**config.mk**
```make
export PLATFORM = ihp-sg13g2
export DESIGN_NAME = ps2_kbd_ctrl
export DESIGN_NICKNAME = d
export VERILOG_FILES = /design/src/rtl/ps2_kbd_pkg.sv /design/src/rtl/ps2_kbd_ctrl_rx.sv /design/src/rtl/ps2_kbd_ctrl.sv
export SDC_FILE = /design/constraint.sdc
export NUM_CORES = 1
export LEC_CHECK = 0
export BUFFER_PORTS_ARGS = -buffer_cell sg13g2_buf_2
export CAP_MARGIN = 20
export CORE_UTILIZATION = 35
export CTS_CLUSTER_DIAMETER = 40
export DETAILED_ROUTE_END_ITERATION = 8
export PLACE_DENSITY = 0.58
export SLEW_MARGIN = 20
export SYNTH_ARGS = -nofsm -noshare
export SYNTH_HDL_FRONTEND = slang
export SYNTH_SLANG_ARGS = --single-unit
```
**constraint.sdc**
```tcl
create_clock -name clk_cpu -period 1.4 [get_ports clk_cpu]
set_input_delay 0.07 -clock clk_cpu [delete_from_list [all_inputs] [get_ports clk_cpu]]
set_output_delay 0.07 -clock clk_cpu [all_outputs]
set_load 0.005 [all_outputs]
```
**src/rtl/ps2_kbd_pkg.sv**
```systemverilog
`default_nettype none
// ============================================================================
// Module  : ps2_kbd_pkg
// Purpose : Shared register map, status bit positions and receiver states.
// Revision: 1.0 - initial release
// ============================================================================
package ps2_kbd_pkg;

  localparam logic ADDR_DATA   = 1'b0;
  localparam logic ADDR_STATUS = 1'b1;

  localparam int STAT_IE        = 15;
  localparam int STAT_OVF       = 14;
  localparam int STAT_FERR      = 13;
  localparam int STAT_PERR      = 12;
  localparam int STAT_COUNT_LSB = 0;
  localparam int STAT_COUNT_W   = 9;

  localparam int DATA_VALID_BIT = 8;

  typedef enum logic [1:0] {
    RX_IDLE   = 2'd0,
    RX_DATA   = 2'd1,
    RX_PARITY = 2'd2,
    RX_STOP   = 2'd3
  } rx_state_t;

endpackage
`default_nettype wire

```
**src/rtl/ps2_kbd_ctrl_rx.sv**
```systemverilog
`default_nettype none
// ============================================================================
// Module  : ps2_rx_frame
// Purpose : PS/2 pin conditioning and 11-bit frame receiver with timeout.
// Revision: 1.0 - initial release
// ============================================================================
module ps2_rx_frame
  import ps2_kbd_pkg::*;
#(
  parameter int FILTER_LEN  = 8,
  parameter int TIMEOUT_CYC = 50000
) (
  input  logic       clk,
  input  logic       reset,
  input  logic       ps2c,
  input  logic       ps2d,
  output logic [7:0] rx_byte,
  output logic       rx_valid,
  output logic       perr,
  output logic       ferr
);

  localparam int FW = $clog2(FILTER_LEN + 1);
  localparam int TW = $clog2(TIMEOUT_CYC + 1);
  localparam logic [FW-1:0] FILT_LAST = FW'(FILTER_LEN - 1);
  localparam logic [TW-1:0] TO_LIMIT  = TW'(TIMEOUT_CYC);

  // Index 0 is the clock line, index 1 the data line.
  logic [1:0]    sync1;
  logic [1:0]    sync2;
  logic [1:0]    filt;
  logic [FW-1:0] fcnt [2];
  logic          filt_c_q;

  logic          fall;
  logic          sdat;

  rx_state_t     state;
  rx_state_t     state_d;
  logic [2:0]    bit_cnt;
  logic [7:0]    shreg;
  logic          par_bit;
  logic [TW-1:0] tcnt;
  logic          push_c;
  logic          perr_c;
  logic          ferr_c;

  always_ff @(posedge clk) begin
    if (reset) begin
      sync1   <= 2'b11;
      sync2   <= 2'b11;
      filt    <= 2'b11;
      fcnt[0] <= '0;
      fcnt[1] <= '0;
    end else begin
      sync1 <= {ps2d, ps2c};
      sync2 <= sync1;
      for (int i = 0; i < 2; i++) begin
        if (sync2[i] == filt[i]) begin
          fcnt[i] <= '0;
        end else if (fcnt[i] == FILT_LAST) begin
          filt[i] <= sync2[i];
          fcnt[i] <= '0;
        end else begin
          fcnt[i] <= fcnt[i] + FW'(1);
        end
      end
    end
  end

  assign fall = filt_c_q & ~filt[0];
  assign sdat = filt[1];

  always_ff @(posedge clk) begin
    if (reset) begin
      state <= RX_IDLE;
    end else begin
      state <= state_d;
    end
  end

  always_comb begin
    state_d = state;
    push_c  = 1'b0;
    perr_c  = 1'b0;
    ferr_c  = 1'b0;
    if (state != RX_IDLE && !fall && tcnt == TO_LIMIT) begin
      state_d = RX_IDLE;
      ferr_c  = 1'b1;
    end else if (fall) begin
      case (state)
        RX_IDLE:   if (!sdat) state_d = RX_DATA;
        RX_DATA:   if (bit_cnt == 3'd7) state_d = RX_PARITY;
        RX_PARITY: state_d = RX_STOP;
        RX_STOP: begin
          state_d = RX_IDLE;
          // A bad stop bit masks any parity error in the same frame.
          if (!sdat) begin
            ferr_c = 1'b1;
          end else if (!(^{shreg, par_bit})) begin
            perr_c = 1'b1;
          end else begin
            push_c = 1'b1;
          end
        end
        default: state_d = RX_IDLE;
      endcase
    end
  end

  always_ff @(posedge clk) begin
    if (reset) begin
      filt_c_q <= 1'b1;
      bit_cnt  <= '0;
      shreg    <= '0;
      par_bit  <= 1'b0;
      tcnt     <= '0;
      rx_byte  <= '0;
      rx_valid <= 1'b0;
      perr     <= 1'b0;
      ferr     <= 1'b0;
    end else begin
      filt_c_q <= filt[0];
      rx_valid <= push_c;
      perr     <= perr_c;
      ferr     <= ferr_c;
      if (push_c) rx_byte <= shreg;

      if (fall || state == RX_IDLE) begin
        tcnt <= '0;
      end else if (tcnt != TO_LIMIT) begin
        tcnt <= tcnt + TW'(1);
      end

      if (fall) begin
        case (state)
          RX_IDLE: bit_cnt <= '0;
          RX_DATA: begin
            shreg   <= {sdat, shreg[7:1]};
            bit_cnt <= bit_cnt + 3'd1;
          end
          RX_PARITY: par_bit <= sdat;
          default: ;
        endcase
      end
    end
  end

endmodule
`default_nettype wire

```
**src/rtl/ps2_kbd_ctrl.sv**
```systemverilog
`default_nettype none
// ============================================================================
// Module  : ps2_kbd_ctrl
// Purpose : PS/2 keyboard bus slave: receiver, scancode FIFO, flags, IRQ.
// Revision: 1.0 - initial release
// ============================================================================
module ps2_kbd_ctrl
  import ps2_kbd_pkg::*;
#(
  parameter int FIFO_DEPTH  = 16,
  parameter int FILTER_LEN  = 8,
  parameter int TIMEOUT_CYC = 50000
) (
  input  logic        clk_cpu,
  input  logic        reset,
  input  logic        STB,
  input  logic        WE,
  input  logic        ADDR,
  input  logic [31:0] DATA_I,
  output logic [31:0] DATA_O,
  output logic        ACK,
  input  logic        PS2C,
  input  logic        PS2D,
  output logic        INT
);

  localparam int AW = $clog2(FIFO_DEPTH);
  localparam int CW = AW + 1;
  localparam logic [CW-1:0] FULL_COUNT = CW'(FIFO_DEPTH);

  logic [7:0]    rx_byte;
  logic          rx_valid;
  logic          rx_perr;
  logic          rx_ferr;

  logic [7:0]    mem [FIFO_DEPTH];
  logic [AW-1:0] wr_ptr;
  logic [AW-1:0] rd_ptr;
  logic [CW-1:0] count;

  logic          ie;
  logic          ovf;
  logic          ferr;
  logic          perr;

  logic          accept;
  logic          empty;
  logic          full;
  logic          pop;
  logic          do_write;
  logic          ovf_set;
  logic          wr_stat;
  logic [31:0]   status_word;
  logic [31:0]   rd_word;
  logic          unused_data_i;

  ps2_rx_frame #(
    .FILTER_LEN  (FILTER_LEN),
    .TIMEOUT_CYC (TIMEOUT_CYC)
  ) u_rx (
    .clk      (clk_cpu),
    .reset    (reset),
    .ps2c     (PS2C),
    .ps2d     (PS2D),
    .rx_byte  (rx_byte),
    .rx_valid (rx_valid),
    .perr     (rx_perr),
    .ferr     (rx_ferr)
  );

  assign accept   = STB & ~ACK;
  assign empty    = (count == '0);
  assign full     = (count == FULL_COUNT);
  assign pop      = accept & ~WE & (ADDR == ADDR_DATA) & ~empty;
  // A pop on the same edge frees the slot, so a push into a full FIFO still lands.
  assign do_write = rx_valid & (~full | pop);
  assign ovf_set  = rx_valid & full & ~pop;
  assign wr_stat  = accept & WE & (ADDR == ADDR_STATUS);

  assign unused_data_i = ^{DATA_I[31:16], DATA_I[11:0]};

  always_comb begin
    status_word = '0;
    status_word[STAT_IE]   = ie;
    status_word[STAT_OVF]  = ovf;
    status_word[STAT_FERR] = ferr;
    status_word[STAT_PERR] = perr;
    status_word[STAT_COUNT_LSB +: STAT_COUNT_W] = STAT_COUNT_W'(count);
  end

  always_comb begin
    rd_word = '0;
    if (ADDR == ADDR_STATUS) begin
      rd_word = status_word;
    end else if (!empty) begin
      rd_word[DATA_VALID_BIT] = 1'b1;
      rd_word[7:0]            = mem[rd_ptr];
    end
  end

  always_ff @(posedge clk_cpu) begin
    if (do_write) mem[wr_ptr] <= rx_byte;
  end

  always_ff @(posedge clk_cpu) begin
    if (reset) begin
      wr_ptr <= '0;
      rd_ptr <= '0;
      count  <= '0;
      ie     <= 1'b0;
      ovf    <= 1'b0;
      ferr   <= 1'b0;
      perr   <= 1'b0;
      ACK    <= 1'b0;
      DATA_O <= '0;
      INT    <= 1'b0;
    end else begin
      ACK    <= accept;
      DATA_O <= (accept && !WE) ? rd_word : '0;

      if (do_write) wr_ptr <= wr_ptr + AW'(1);
      if (pop)      rd_ptr <= rd_ptr + AW'(1);
      if (do_write && !pop) begin
        count <= count + CW'(1);
      end else if (pop && !do_write) begin
        count <= count - CW'(1);
      end

      if (wr_stat) ie <= DATA_I[STAT_IE];
      ovf  <= (ovf  & ~(wr_stat & DATA_I[STAT_OVF]))  | ovf_set;
      ferr <= (ferr & ~(wr_stat & DATA_I[STAT_FERR])) | rx_ferr;
      perr <= (perr & ~(wr_stat & DATA_I[STAT_PERR])) | rx_perr;

      INT <= ie & ~empty;
    end
  end

endmodule
`default_nettype wire
```
# Yosys cells after proc, flatten, opt, wreduce, memory -nomap -nowiden
# Memory sizes are Yosys's and may differ from the RTL's. A register that Yosys moved wholly into a read port is not among the register bits.
# Cells that the tools add are included.
[totals]
elab_cells = 174
mem_count = 2
in_bits = 39
mem_bits_rw = 136
latchBits = 0
romBits = 0
out_inout_bits = 34
register_bits = 99
[classes]
bitwise = 43
mul = 0
div = 0
reduce_logical = 29
order_cmp = 0
shift = 0
n_eq_ne = 13
mux = 52
addsub = 8
[memory_table]
columns = ["memory", "words", "word_bits", "read_ports", "rd_clocked_by_memory_dff", "wr", "line", "text"]
rows = [
  ["mem", 16, 8, 1, 1, 1, "ps2_kbd_ctrl.sv:36", "logic [7:0] mem [FIFO_DEPTH];"],
  ["u_rx.fcnt", 2, 4, 2, 0, 2, "ps2_kbd_ctrl_rx.sv:32", "logic [FW-1:0] fcnt [2];"],
]
[ops]
columns = ["cell", "n"]
rows = [
  ["1-bit two-way mux", 36],
  ["4-bit two-way mux", 8],
  ["1-bit AND", 17],
  ["16-bit by 1-bit adder with 16-bit output, second input constant", 1],
  ["4-bit by 1-bit adder with 4-bit output, second input constant", 4],
  ["16-bit equality test, second input constant", 1],
  ["16-bit inequality test, second input constant", 1],
  ["1-bit inverter", 16],
  ["5-bit two-way mux", 3],
  ["1-bit OR", 10],
  ["2-bit AND reduction", 5],
  ["9-bit two-way mux", 1],
  ["9-bit parity", 1],
  ["4-bit by 3-bit equality test with 1-bit output, second input constant", 2],
  ["2-bit case mux with 4 select lines", 1],
  ["3-bit case mux with 2 select lines", 1],
  ["2-bit nonzero test", 3],
  ["2-bit OR reduction", 3],
  ["3-bit OR reduction", 2],
  ["5-bit by 1-bit adder with 5-bit output, second input constant", 1],
  ["5-bit equality test, second input constant", 1],
  ["1-bit logical AND", 5],
  ["5-bit logical NOT", 1],
  ["5-bit OR reduction", 1],
  ["other kinds (14)", 20],
]

# Logic depth before layout (Yosys ltp)
# Gate-level depths: netlist of the first run.
[depth]
depth_word = 11
depth_mapped = 10
mapped_depth_nobuf = 7

# By module
# A second synthesis of the first run with hierarchy kept.
[hier_totals]
cells_unflattened = 849
area_unflattened_um2 = 18996.6
[modules_own_cells]
columns = ["mod", "area_each_um2", "seq_area_each_um2", "cells_each", "n_inst"]
rows = [
  ["ps2_kbd_ctrl", 14204.8, 8034.2, 591, 1],
  ["ps2_rx_frame", 4791.8, 2743.4, 258, 1],
]

# Worst setup path after synthesis of the first run
# OpenSTA, ideal clock, no wires.
[synth_timing]
kind = "reg2reg"
from = "register u_rx.tcnt[0]"
to = "register u_rx.tcnt[15]"
path_slack_ps = 87
n_path_buf = 2
setup_time_ps = 119
stages_incl_launch_ff = 9
synth_period_minus_slack_ps = 1313
required_ps = 1281
arrival_time_ps = 1193
path_cell_list = "dfrbpq_1 > buf_8 > and4_1 > buf_4 > nand4_1 > nor4_2 > nand3_1 > xnor2_1 > nor2_2"
[synth_via]
elab_chain_len = 1
word_cells_on_any_way = 2
classes_between = "add/sub: 1; eq/ne: 1"
[synth_lines]
columns = ["item", "line", "text"]
rows = [
  ["from (decl)", "ps2_kbd_ctrl_rx.sv:43", "logic [TW-1:0] tcnt;"],
  ["from (signal assigned)", "ps2_kbd_ctrl_rx.sv:132", "tcnt <= tcnt + TW'(1);"],
  ["16-bit by 1-bit adder with 16-bit output / 16-bit inequality test (equally long branches)", "ps2_kbd_ctrl_rx.sv:132, ps2_kbd_ctrl_rx.sv:131", ""],
]
# Several ways; a longest one is shown, not always the timed one.
# A chain may end at the register's enable or synchronous reset.

# Worst setup path after layout of the first run
[layout_timing]
from = "register ACK"
to = "memory mem[13][4]"
[layout_via]
elab_chain_len = 9
[layout_lines]
columns = ["item", "line", "text"]
rows = [
  ["from (decl)", "ps2_kbd_ctrl.sv:21", "output logic ACK,"],
  ["from (signal assigned)", "ps2_kbd_ctrl.sv:118", "ACK <= accept;"],
  ["1-bit inverter", "ps2_kbd_ctrl.sv:71", "assign accept = STB & ~ACK;"],
  ["1-bit AND", "ps2_kbd_ctrl.sv:71", ""],
  ["1-bit AND (3 in a row)", "ps2_kbd_ctrl.sv:74", "assign pop = accept & ~WE & (ADDR == ADDR_DATA) & ~empty;"],
  ["1-bit OR", "ps2_kbd_ctrl.sv:76", "assign do_write = rx_valid & (~full | pop);"],
  ["1-bit AND", "ps2_kbd_ctrl.sv:76", ""],
  ["1-bit two-way mux", "ps2_kbd_ctrl.sv:102", "if (do_write) mem[wr_ptr] <= rx_byte;"],
  ["1-bit two-way mux (not written as such)", "ps2_kbd_ctrl.sv:102", ""],
  ["to (decl)", "ps2_kbd_ctrl.sv:36", ""],
]
# Every way passes these cells.

==> results of run 1 <==
-- cell usage after synthesis --
cell type | number | area share [%]
a21o_1 | 5 | 0.34
a21oi_1 | 28 | 1.4
a22oi_1 | 12 | 0.70
and2_1 | 10 | 0.49
and3_1 | 4 | 0.27
and4_1 | 3 | 0.24
buf_1 | 65 | 2.6
buf_2 | 16 | 0.78
buf_4 | 9 | 0.71
buf_8 | 2 | 0.26
dfrbpq_1 | 220 | 58
inv_1 | 13 | 0.38
mux2_1 | 144 | 14
mux4_1 | 35 | 7.2
nand2_1 | 41 | 1.6
nand2b_1 | 12 | 0.59
nand2b_2 | 2 | 0.16
nand3_1 | 16 | 0.78
nand3b_1 | 5 | 0.34
nand4_1 | 8 | 0.47
nor2_1 | 60 | 2.4
nor2_2 | 2 | 0.12
nor2b_1 | 19 | 0.93
nor3_1 | 4 | 0.20
nor3_2 | 1 | 0.088
nor4_1 | 4 | 0.24
nor4_2 | 3 | 0.35
o21ai_1 | 4 | 0.20
or2_1 | 12 | 0.59
or3_1 | 2 | 0.14
or4_1 | 1 | 0.078
tiehi | 1 | 0.039
tielo | 1 | 0.039
xnor2_1 | 19 | 1.5
xor2_1 | 19 | 1.5
-- power by group --
group | switching [W] | internal, W
clock network | 0.00247 | 0.00636
logic | 0.000104 | 0.0000339
registers | 0.00000287 | 0.00851
total | 0.00258 | 0.0149
-- metrics by stage --
stage / std cells / hold WS [ps] / TNS [ps] / total power (W)
2_1_floorplan: 1039 / 167 / 0 / 0.00868
3_3_place_gp: 1055 / 234 / 0 / 0.00869
3_5_place_dp: 1055 / 239 / 0 / 0.00869
4_1_cts: 1157 / 14.7 / 0 / 0.0176
5_1_grt: 1165 / 17.4 / -244 / 0.0179
6_report: 1165 / 38.8 / 0 / 0.0175
-- sequential cells by signal, indices dropped and copies added, names as in the netlist, 2 cells and up, named ones only --
register      cells
u_rx.sync2        2
u_rx.rx_byte      8
u_rx.fcnt         8
u_rx.sync1        2
u_rx.shreg        8
u_rx.filt         2
wr_ptr            4
mem             128
u_rx.tcnt        16
u_rx.state        2
DATA_O           13
count             5
rd_ptr            4
u_rx.bit_cnt      3
-- cell type report --
type / count / area (µm²)
Clock inverter: 25 / 161
Sequential cell: 220 / 10800
Tie cell: 239 / 1730
Clock buffer: 69 / 2780
Multi-Input combinational cell: 475 / 6860
Fill cell: 2959 / 28300
Timing Repair Buffer: 124 / 1380
Inverter: 13 / 70.8
-- logic make-up (layout without fill, tap and decap cells) --
logic type | after synthesis | after routing | synth area share [%]
other cells | 2 | 239 | 0.0785
compound gates | 49 | 49 | 2.62
simple gates | 209 | 209 | 10.0
flops | 220 | 220 | 58.3
xor+xnor | 38 | 38 | 2.98
mux | 179 | 179 | 21.3
buf+inv | 105 | 231 | 4.68
-- worst reg2reg max path, delay by kind of cell, from the launching register on --
family,cells,stage delay (ps)
and+or+nand+nor,5,430
buffers and inverters,4,430
DFF,1,170
muxes,1,160
-- what timing repair did --
action,4_1_cts,5_1_grt
endpoints found under the hold margin,6,0
setup buffers,1,8
endpoints found under the setup margin,1,145
hold buffers,7,0
gates resized for setup,0,4
pin swaps,0,3
-- per-layer routing --
layer   track usage, %  wire (µm)  vias up
Metal1               -          -     3427
Metal2            13.7      16300     2630
Metal3            8.83      12300       49
Metal4               0        268        0
Metal5               0          0        -
-- worst max path at each step --
stage | to | slack [ps] | cells after the start
final | mem[13][4]$_DFFE_PP_ | 90 | 10
after CTS | mem[11][4]$_DFFE_PP_ | 6 | 7
after floorplan | u_rx.tcnt[15]$_SDFFE_PP0P_ | 90 | 8
after global routing | mem[14][6]$_DFFE_PP_ | -20 | 10
after detailed placement | mem[11][4]$_DFFE_PP_ | 7 | 7
after global placement | mem[11][7]$_DFFE_PP_ | 50 | 7
==> reports/results.txt, run 1 <==
biggest fanout along the worst timing path: 8
worst endpoint data arrival time: 1510 ps
post-layout minimum cycle time: 1310 ps
most frequent cells in the layout: 220 x dfrbpq_1, 220 x tiehi, 143 x mux2_1
wire per inst: 24.8 µm
root buffer cell: buf_8
pins over their fanout limit: 0
FP Rows: 60
DRT Pass-1 Iters: 4
All-Layer GR Usage: 5.53%
DR vias/cell: 5.24
critical path buffer and inverter count: 4
delay-heaviest family, CP: buffers and inverters
clk sinks: 220
Placed Area: 20,600 µm²
pwr dens: 736 nW/µm²
worst slew pin tran: 439 ps
Layout area overhead: 28.5%
Final WS setup: 87.1 ps
hpwl dp: 20.3 mm
number of port buffers: 25
Initial Util: 35.5%
die area: 70,200 µm²
syn avg cell area: 23.1 µm²
share of cells above drive strength 1: 13.2%
Leakage: 1930 nW
Max Root-Sink Buffers: 3
post-place setup slack: 7.03 ps
final net count: 1,169
Die H: 265 µm
max_slew headroom: 82.5%
startpoint types: flop
Clock Skew: 6.72 ps
Crit path required time: 1590 ps
worst path cell trace: nand2b_2 > nand3b_1 > buf_4 > nand3_1 > buf_2 > nand3b_1 > buf_4 > nor2_1 > buf_8 > mux2_1
total gr overflow: 0
DRC viols: 0
Post-DRT Antenna Nets: 0
RD Place Congestion: 0.450
Layout Utilization: 45.7%
setup slack, reg-to-reg: 90 ps
I/O pins: 73
fmax: 0.762 GHz
Synthesis Warnings: 1
DRT iter0 DRCs: 237
Cells on Worst Hold Path: 3
Die W: 265 µm
Hold Vio Cnt, Final: 0
tap cells: 0
mapped cell area: 18,500 µm²
R2R depth: 10
Crit. End Element: flop
Hold Startpoint: WE
vias in the first global route: 6,590
largest net degree at the start of global routing: 9
FF+latch count, synth: 220
Slowest cell on crit path: dfrbpq_1
Clock transition at path regs: 20 ps
CTS tree: done
Critical R2R Launch: ACK$_SDFF_PP0_
diode count: 0
Slew Limit Fails: 0
WS Path Type: reg -> reg
core area: 52,000 µm²
Max-Cap Viols: 0
r2r endpoint: mem[13][4]$_DFFE_PP_
H-tree lvl count: 3
initial antenna violation count: 0
Final Cycle Share: 93.8%
Worst-Skew Late Latency: 320 ps
Post-Route WL: 28.9 mm
library cells used by synthesis: 35
Post-Layout Inst Area: 23,800 µm²
Hold Crit Class: in -> reg
Via Count: 6,106
number of buffers created by CTS: 57
critical path's largest stage delay: 170 ps
sequential share of the synthesized area: 58.3%
global-route wire length before repair: 45.2 mm
Setup crit start: ACK$_SDFF_PP0_
worst hold endpoint: DATA_O[14]$_SDFF_PP0_
status: completed
Syn Inst Count: 802
IR drop worst, VDD: 21,700 µV
final setup vio count: 0
(Power assumes the default switching activity.)
==> run 2, diff against run 1 <==
Settings changed: GPL_TIMING_DRIVEN set to 0.
==> run 2 against run 1 <==
  * The run now ends with setup timing unresolved
  * Cell count increased by 6.0%
  * Count of clock-buffer cells in the layout increased by 4
  * Clock power increased by 7.9%
  * Critical path depth decreased by 1
  * Core utilization increased by 1.7 points
  * Critical endpoint is now mem[9][2]$_DFFE_PP_
  * Largest cell class unchanged
  * Largest power group unchanged
  * Highest routed layer unchanged
==> reports/results.txt, run 2 (synthesized netlist as in run 1, its figures left out) <==
status: finished with violations
failing checks: setup timing
number of buffers created by CTS: 59 (+3.5%)
Crit. End Element: flop
worst endpoint data arrival time: 1610 ps (+100 ps)
critical path buffer and inverter count: 3 (-1)
Via Count: 6,448 (+5.6%)
largest net degree at the start of global routing: 9 (unchanged)
Slowest cell on crit path: dfrbpq_1
DR vias/cell: 5.22 (-0.38%)
DRT iter0 DRCs: 223 (-5.9%)
critical path depth in cells: 9 (-1)
Max-Cap Viols: 0 (unchanged)
Hold Vio Cnt, Final: 0 (unchanged)
Multi-input gate area: 6880 µm² (+0.29%)
R2R depth: 9 (-1)
Leakage: 1890 nW (-2.0%)
number of port buffers: 24 (-4.0%)
Clk pwr share: 52.4% (+1.8 points)
placed insts: 1,093 (+3.6%)
Crit path required time: 1610 ps (+20 ps)
Die H: 265 µm (unchanged)
final setup vio count: 1 (+1)
max reg flops: 128 (unchanged)
Psw: 0.00278 W (+7.8%)
clk sinks: 220 (unchanged)
Clock Skew: 6.22 ps (-0.499 ps)
Slew Limit Fails: 0 (unchanged)
IR drop worst, VDD: 10,200 µV (-53%)
Initial Util: 35.5% (unchanged)
Worst-Skew Late Latency: 330 ps (about the same)
most used cell, CP: nand3b_1
share of cells above drive strength 1: 15.3% (+2.1 points)
total internal power: 0.0154 W (+3.5%)
most frequent cells in the layout: 220 x tiehi, 212 x dfrbpq_1, 144 x mux2_1
critical path's largest stage delay: 170 ps (about the same)
worst path cell trace: nand2b_2 > nand3b_1 > buf_4 > nand3_1 > nand3b_1 > buf_1 > nor2_2 > buf_8 > mux2_1
DRT Pass-1 Iters: 5 (+1)
Non-Filler Instances: 1,235 (+6.0%)
die area: 70,200 µm² (unchanged)
pins over their fanout limit: 0 (unchanged)
commonest non-fill, non-tap cell in the layout: tiehi
final net count: 1,230 (+5.2%)
Seq. cell area: 10,800 µm² (+0.14%)
wire per inst: 26.6 µm (+6.9%)
DRC viols: 0 (unchanged)
root buffer cell: buf_8
switching part of the total: 15.3% (+0.53 points)
Post-Route WL: 32.8 mm (+13%)
Gate power share: 0.9% (about the same)
fmax: 0.714 GHz (-6.3%)
Metal2 wire length: 18.3 mm (+12%)
Die W: 265 µm (unchanged)
Final Cycle Share: 100% (+6.3 points)
hold slack: 60.7 ps (+21.9 ps)
max_slew headroom: 86.6% (+4.1 points)
TNS Setup: -1.22 ps (-1.22 ps)
Hold Crit Class: in -> reg
RD Place Congestion: 0.450 (about the same)
core area: 52,000 µm² (unchanged)
Final Power: 0.0182 W (+4.1%)
Cells on Worst Hold Path: 3 (unchanged)
pwr dens: 739 nW/µm² (+0.41%)
Layout area overhead: 33.2%
Layout Utilization: 47.4% (+1.7 points)
delay-heaviest family, CP: simple AND/OR/NAND/NOR gates
worst slew pin tran: 335 ps (-104 ps)
biggest regs: mem x128, u_rx.tcnt x16, DATA_O x13
I/O pins: 73 (unchanged)
Fillers: 2,891 (-2.3%)
Final WS setup: -1.22 ps (-88.3 ps)
hpwl dp: 22.5 mm (+11%)
All-Layer GR Usage: 6.27% (+0.74 points)
biggest fanout along the worst timing path: 8 (unchanged)
diode count: 0 (unchanged)
startpoint types: flop
WS Path Type: reg -> reg
vias in the first global route: 6,774 (+2.8%)
FP Rows: 60 (unchanged)
Max Root-Sink Buffers: 3 (unchanged)
Flop pwr share: 46.7% (-2.0 points)
tap cells: 0 (unchanged)
RSZ-0062 raised after global routing: yes
Clock transition at path regs: 20 ps (about the same)
total gr overflow: 0 (unchanged)
Post-DRT Antenna Nets: 0 (unchanged)
post-layout minimum cycle time: 1400 ps (+88.3 ps)
CTS tree: done
H-tree lvl count: 3 (unchanged)
largest reg by FF count: mem
global-route wire length before repair: 50.1 mm (+11%)
initial antenna violation count: 0 (unchanged)
Metal4 Routed Length: 813 µm (+200%)
Metal3 WL post-DR: 13.6 mm (+11%)
-- run 2: metrics by stage --
step	setup slack (ps)	cell area (µm²)
finish	-1.22	24600
global route	-108	24600
CTS	1.92	24300
detailed placement	-447	20700
global placement	-143	20400
floorplan	87.4	20200
-- run 2: power by group through the flow --
stage	Sequential [W]	Combinational (W)	Clock, W
final	0.00851	0.000161	0.00954
after global routing	0.00851	0.000191	0.00992
after global placement	0.00857	0.000124	0
after CTS	0.00851	0.000144	0.00963
after detailed placement	0.00858	0.000131	0
after floorplan	0.00857	0.000102	0
-- run 2: timing repair --
item / 4_1_cts / 5_1_grt
hold endpoints to repair: 7 / 0
gates resized for setup: 43 / 35
hold buffers: 7 / 0
pin swaps: 4 / 11
setup buffers: 15 / 26
endpoints found under the setup margin: 153 / 151
-- run 2: worst paths after layout --
kind | start | to | slack, ps
worst max register to register | ACK$_SDFF_PP0_ | mem[9][2]$_DFFE_PP_ | -1
worst max-delay path | ACK$_SDFF_PP0_ | mem[9][2]$_DFFE_PP_ | -1
worst min-delay path | reset | INT$_SDFF_PP0_ | 60
worst min register to register | u_rx.fcnt[0][3]$_SDFF_PN0_ | u_rx.fcnt[0][3]$_SDFF_PN0_ | 260
-- run 2: worst min-delay path: cells and delay by family --
family / cells / cell delay [ps]
buffers and inverters: 1 / 100
AND/OR/NAND/NOR: 2 / 180
-- run 2: layout make-up --
class / count / share of cell area [%]
flip-flops and latches: 220 / 43.8
multi-input cells: 475 / 27.9
clock buffers: 73 / 12.1
tie cells: 239 / 7.04
repair buffers: 99 / 4.13
plain buffers: 84 / 3.71
clock inverters: 32 / 0.994
inverters: 13 / 0.295
-- run 2: metal layers --
metal	part of all wire, %	vias up	track usage, %
Metal5	0	-	0
Metal4	2.5	0	0
Metal3	42	83	9.67
Metal2	56	2791	16.0
Metal1	-	3574	-
==> run 3, diff against run 2 <==
Settings changed: GPL_ROUTABILITY_DRIVEN set to 0, PLACE_DENSITY 0.58 to 0.56, SYNTH_HIERARCHICAL set to 1.
Clock period 1.4 ns to 1.7 ns, I/O delays scaled along.
==> run 3 against run 2 <==
  * The run now ends clean
  * Register-to-register slack better by 120 ps
  * First-iteration DRC count is 10% higher
  * Sequential cell count stayed put
  * Non-clock buffer count is 32 lower
  * Clock skew is 2.1 ps higher
  * Cell count is 1.8% higher
  * Global-route usage hardly changed
  * Die area is 2.4% higher
  * Total power is 17% lower
  * Wire length is 3.1% higher
  * Sequential share of layout area is 0.070 points higher
  * Critical path depth stayed put
==> reports/results.txt, run 3 <==
Slowest cell on crit path: or4_1
number of port buffers: 24 (unchanged)
total internal power: 0.0127 W (-17%)
Psw: 0.00230 W (-17%)
total gr overflow: 0 (unchanged)
Worst Setup EP: mem[7][1]$_DFFE_PP_
Layout area overhead: 29.3%
FF+latch count, synth: 220 (unchanged)
status: completed
Hold Crit Class: in -> reg
All-Layer GR Usage: 6.28% (+0.012 points)
Syn Inst Count: 849 (+5.9%)
final net count: 1,254 (+2.0%)
worst path cell trace: buf_16 > buf_1 > or4_1 > a21oi_2 > a21oi_2 > nand2_1 > buf_8 > buf_2 > mux2_1
Synthesis Warnings: 4 (+3)
RSZ-0062 raised after global routing: no
sequential share of the synthesized area: 56.7% (-1.5 points)
DRC viols: 0 (unchanged)
most used cell, CP: a21oi_2
switching part of the total: 15.3% (+0.015 points)
Hold Vio Cnt, Final: 0 (unchanged)
r2r endpoint: mem[7][1]$_DFFE_PP_
clk sinks: 220 (unchanged)
Post-DRT Antenna Nets: 0 (unchanged)
Gate power share: 0.9% (about the same)
wire per inst: 26.9 µm (+1.3%)
WS Path Type: reg -> reg
core area: 53,600 µm² (+2.9%)
DRT iter0 DRCs: 246 (+10%)
largest net degree at the start of global routing: 9 (unchanged)
Critical R2R Launch: count[0]$_SDFFE_PP0P_
Die H: 268 µm (+1.2%)
syn avg cell area: 22.4 µm² (-3.0%)
pwr dens: 612 nW/µm² (-17%)
Die W: 268 µm (+1.2%)
die area: 71,800 µm² (+2.4%)
hpwl dp: 24.0 mm (+6.5%)
post-layout minimum cycle time: 1580 ps (+178 ps)
library cells used by synthesis: 40 (+14%)
biggest fanout along the worst timing path: 8 (unchanged)
Final Cycle Share: 92.9% (-7.2 points)
max_slew headroom: 85.4% (-1.2 points)
startpoint types: flop
biggest regs: mem x128, u_rx/tcnt x16, DATA_O x13
diode count: 0 (unchanged)
Placed Area: 21,200 µm² (+2.5%)
fmax: 0.633 GHz (-11%)
Post-Route WL: 33.8 mm (+3.1%)
R2R depth: 9 (unchanged)
DRT Pass-1 Iters: 4 (-1)
Synth area leaders: dfrbpq_1 57%, mux2_1 15%, mux4_1 5.6%, nor2_1 2.4%, xnor2_1 2.2%
Max Root-Sink Buffers: 3 (unchanged)
I/O pins: 73 (unchanged)
vias in the first global route: 7,315 (+8.0%)
Clk pwr share: 52.5% (about the same)
area leader, netlist: dfrbpq_1
initial antenna violation count: 0 (unchanged)
Max-Cap Viols: 0 (unchanged)
IR drop worst, VDD: 15,700 µV (+55%)
Post-Layout Inst Area: 24,600 µm² (-0.29%)
post-place setup slack: -290 ps (+158 ps)
critical path's largest stage delay: 260 ps (+90 ps)
Via Count: 6,633 (+2.9%)
top cell type's share of synthesized area: 56.7% (-1.5 points)
Clock Skew: 8.32 ps (+2.10 ps)
worst slew pin tran: 366 ps (+30.6 ps)
Setup crit start: count[0]$_SDFFE_PP0P_
Initial Util: 35.5% (-0.081 points)
Flop pwr share: 46.6% (about the same)
largest reg by FF count: mem
tap cells: 0 (unchanged)
pins over their fanout limit: 0 (unchanged)
Worst-Skew Late Latency: 330 ps (about the same)
most frequent cells in the layout: 220 x dfrbpq_1, 220 x tiehi, 153 x mux2_1
mapped cell area: 19,000 µm² (+2.7%)
Crit. End Element: flop
Clock transition at path regs: 20 ps (about the same)
H-tree lvl count: 3 (unchanged)
worst endpoint data arrival time: 1780 ps (+170 ps)
final setup vio count: 0 (-1)
Crit path required time: 1900 ps (+290 ps)
root buffer cell: buf_8
most common library cells after synthesis: 220 x dfrbpq_1, 153 x mux2_1, 62 x nor2_1
number of buffers created by CTS: 61 (+3.4%)
CTS tree: done
Slew Limit Fails: 0 (unchanged)
hold slack: 40.3 ps (-20.4 ps)
DR vias/cell: 5.28 (+1.1%)
FP Rows: 61 (+1.7%)
Leakage: 1980 nW (+4.8%)
max reg flops: 128 (unchanged)
Layout Utilization: 45.9% (-1.5 points)
setup slack, reg-to-reg: 120 ps (+120 ps)
prevailing post-synth register cell: dfrbpq_1
Final WS setup: 121 ps (+122 ps)
share of cells above drive strength 1: 13.4% (-1.9 points)
count leader, synth: dfrbpq_1
global-route wire length before repair: 51.9 mm (+3.5%)
Fillers: 3,052 (+5.6%)
[run 3: metrics by stage]
| stage | setup TNS, ps | instances | total power (W) |
|---|---|---|---|
| 4_1_cts | 0 | 1257 | 0.0151 |
| 3_5_place_dp | -2610 | 1143 | 0.00718 |
| 3_3_place_gp | 0 | 1109 | 0.00717 |
| 6_report | 0 | 1257 | 0.0150 |
| 2_1_floorplan | 0 | 1085 | 0.00715 |
| 5_1_grt | 0 | 1257 | 0.0153 |
[run 3: kinds of logic after synthesis]
logic type,count (synthesis),share of synthesized area (%)
multiplexers,182,20.3
AO/OA/AOI/OAI,67,3.49
AND/OR/NAND/NOR,241,11.1
flip-flops,220,56.7
other,3,0.115
XOR/XNOR,39,2.98
buffers and inverters,97,5.27
[run 3: metal layers]
layer,track usage (%),vias to the layer above,wire length [µm]
Metal3,10.5,46,15300
Metal4,0,0,298
Metal5,0,-,0
Metal1,-,3661,-
Metal2,15.1,2926,18200
[run 3: critical path, delay by kind of cell (launching register included)]
kind	cells	cell delay, ps
simple gates	2	340
compound gates	2	220
flops	1	200
buf+inv	4	480
mux	1	210
[run 3: worst min-delay path by stage]
stage / start / endpoint / slack (ps) / cells past startpoint
2_1_floorplan: PS2C / u_rx/sync1[0]$_SDFF_PP1_ / 190 / 1
3_3_place_gp: PS2C / u_rx/sync1[0]$_SDFF_PP1_ / 250 / 2
3_5_place_dp: PS2C / u_rx/sync1[0]$_SDFF_PP1_ / 250 / 2
4_1_cts: WE / DATA_O[4]$_SDFF_PP0_ / 20 / 4
5_1_grt: WE / DATA_O[4]$_SDFF_PP0_ / 30 / 4
6_report: WE / DATA_O[4]$_SDFF_PP0_ / 40 / 4
[run 3: final cells by class]
| type | instances | area [µm²] | share of cell area, % |
|---|---|---|---|
| Buffer | 84 | 929 | 3.78 |
| Multi-Input combinational cell | 529 | 7200 | 29.3 |
| Tie cell | 239 | 1730 | 7.06 |
| Inverter | 13 | 72.6 | 0.295 |
| Sequential cell | 220 | 10800 | 43.9 |
| Clock inverter | 31 | 225 | 0.916 |
| Timing Repair Buffer | 67 | 621 | 2.53 |
| Clock buffer | 74 | 3010 | 12.2 |
[run 3: repair_timing]
item,4_1_cts,5_1_grt
setup buffers,2,0
hold buffers,7,0
endpoints found under the hold margin,7,0
resized for setup,7,5
endpoints found under the setup margin,15,6
[run 3: power by group through the flow]
stage	registers, W	logic (W)	clock network [W]
final	0.00701	0.000135	0.00789
after global routing	0.00701	0.000159	0.00818
after CTS	0.00701	0.000126	0.00795
after detailed placement	0.00706	0.000115	0
after global placement	0.00706	0.000111	0
after floorplan	0.00706	0.0000887	0
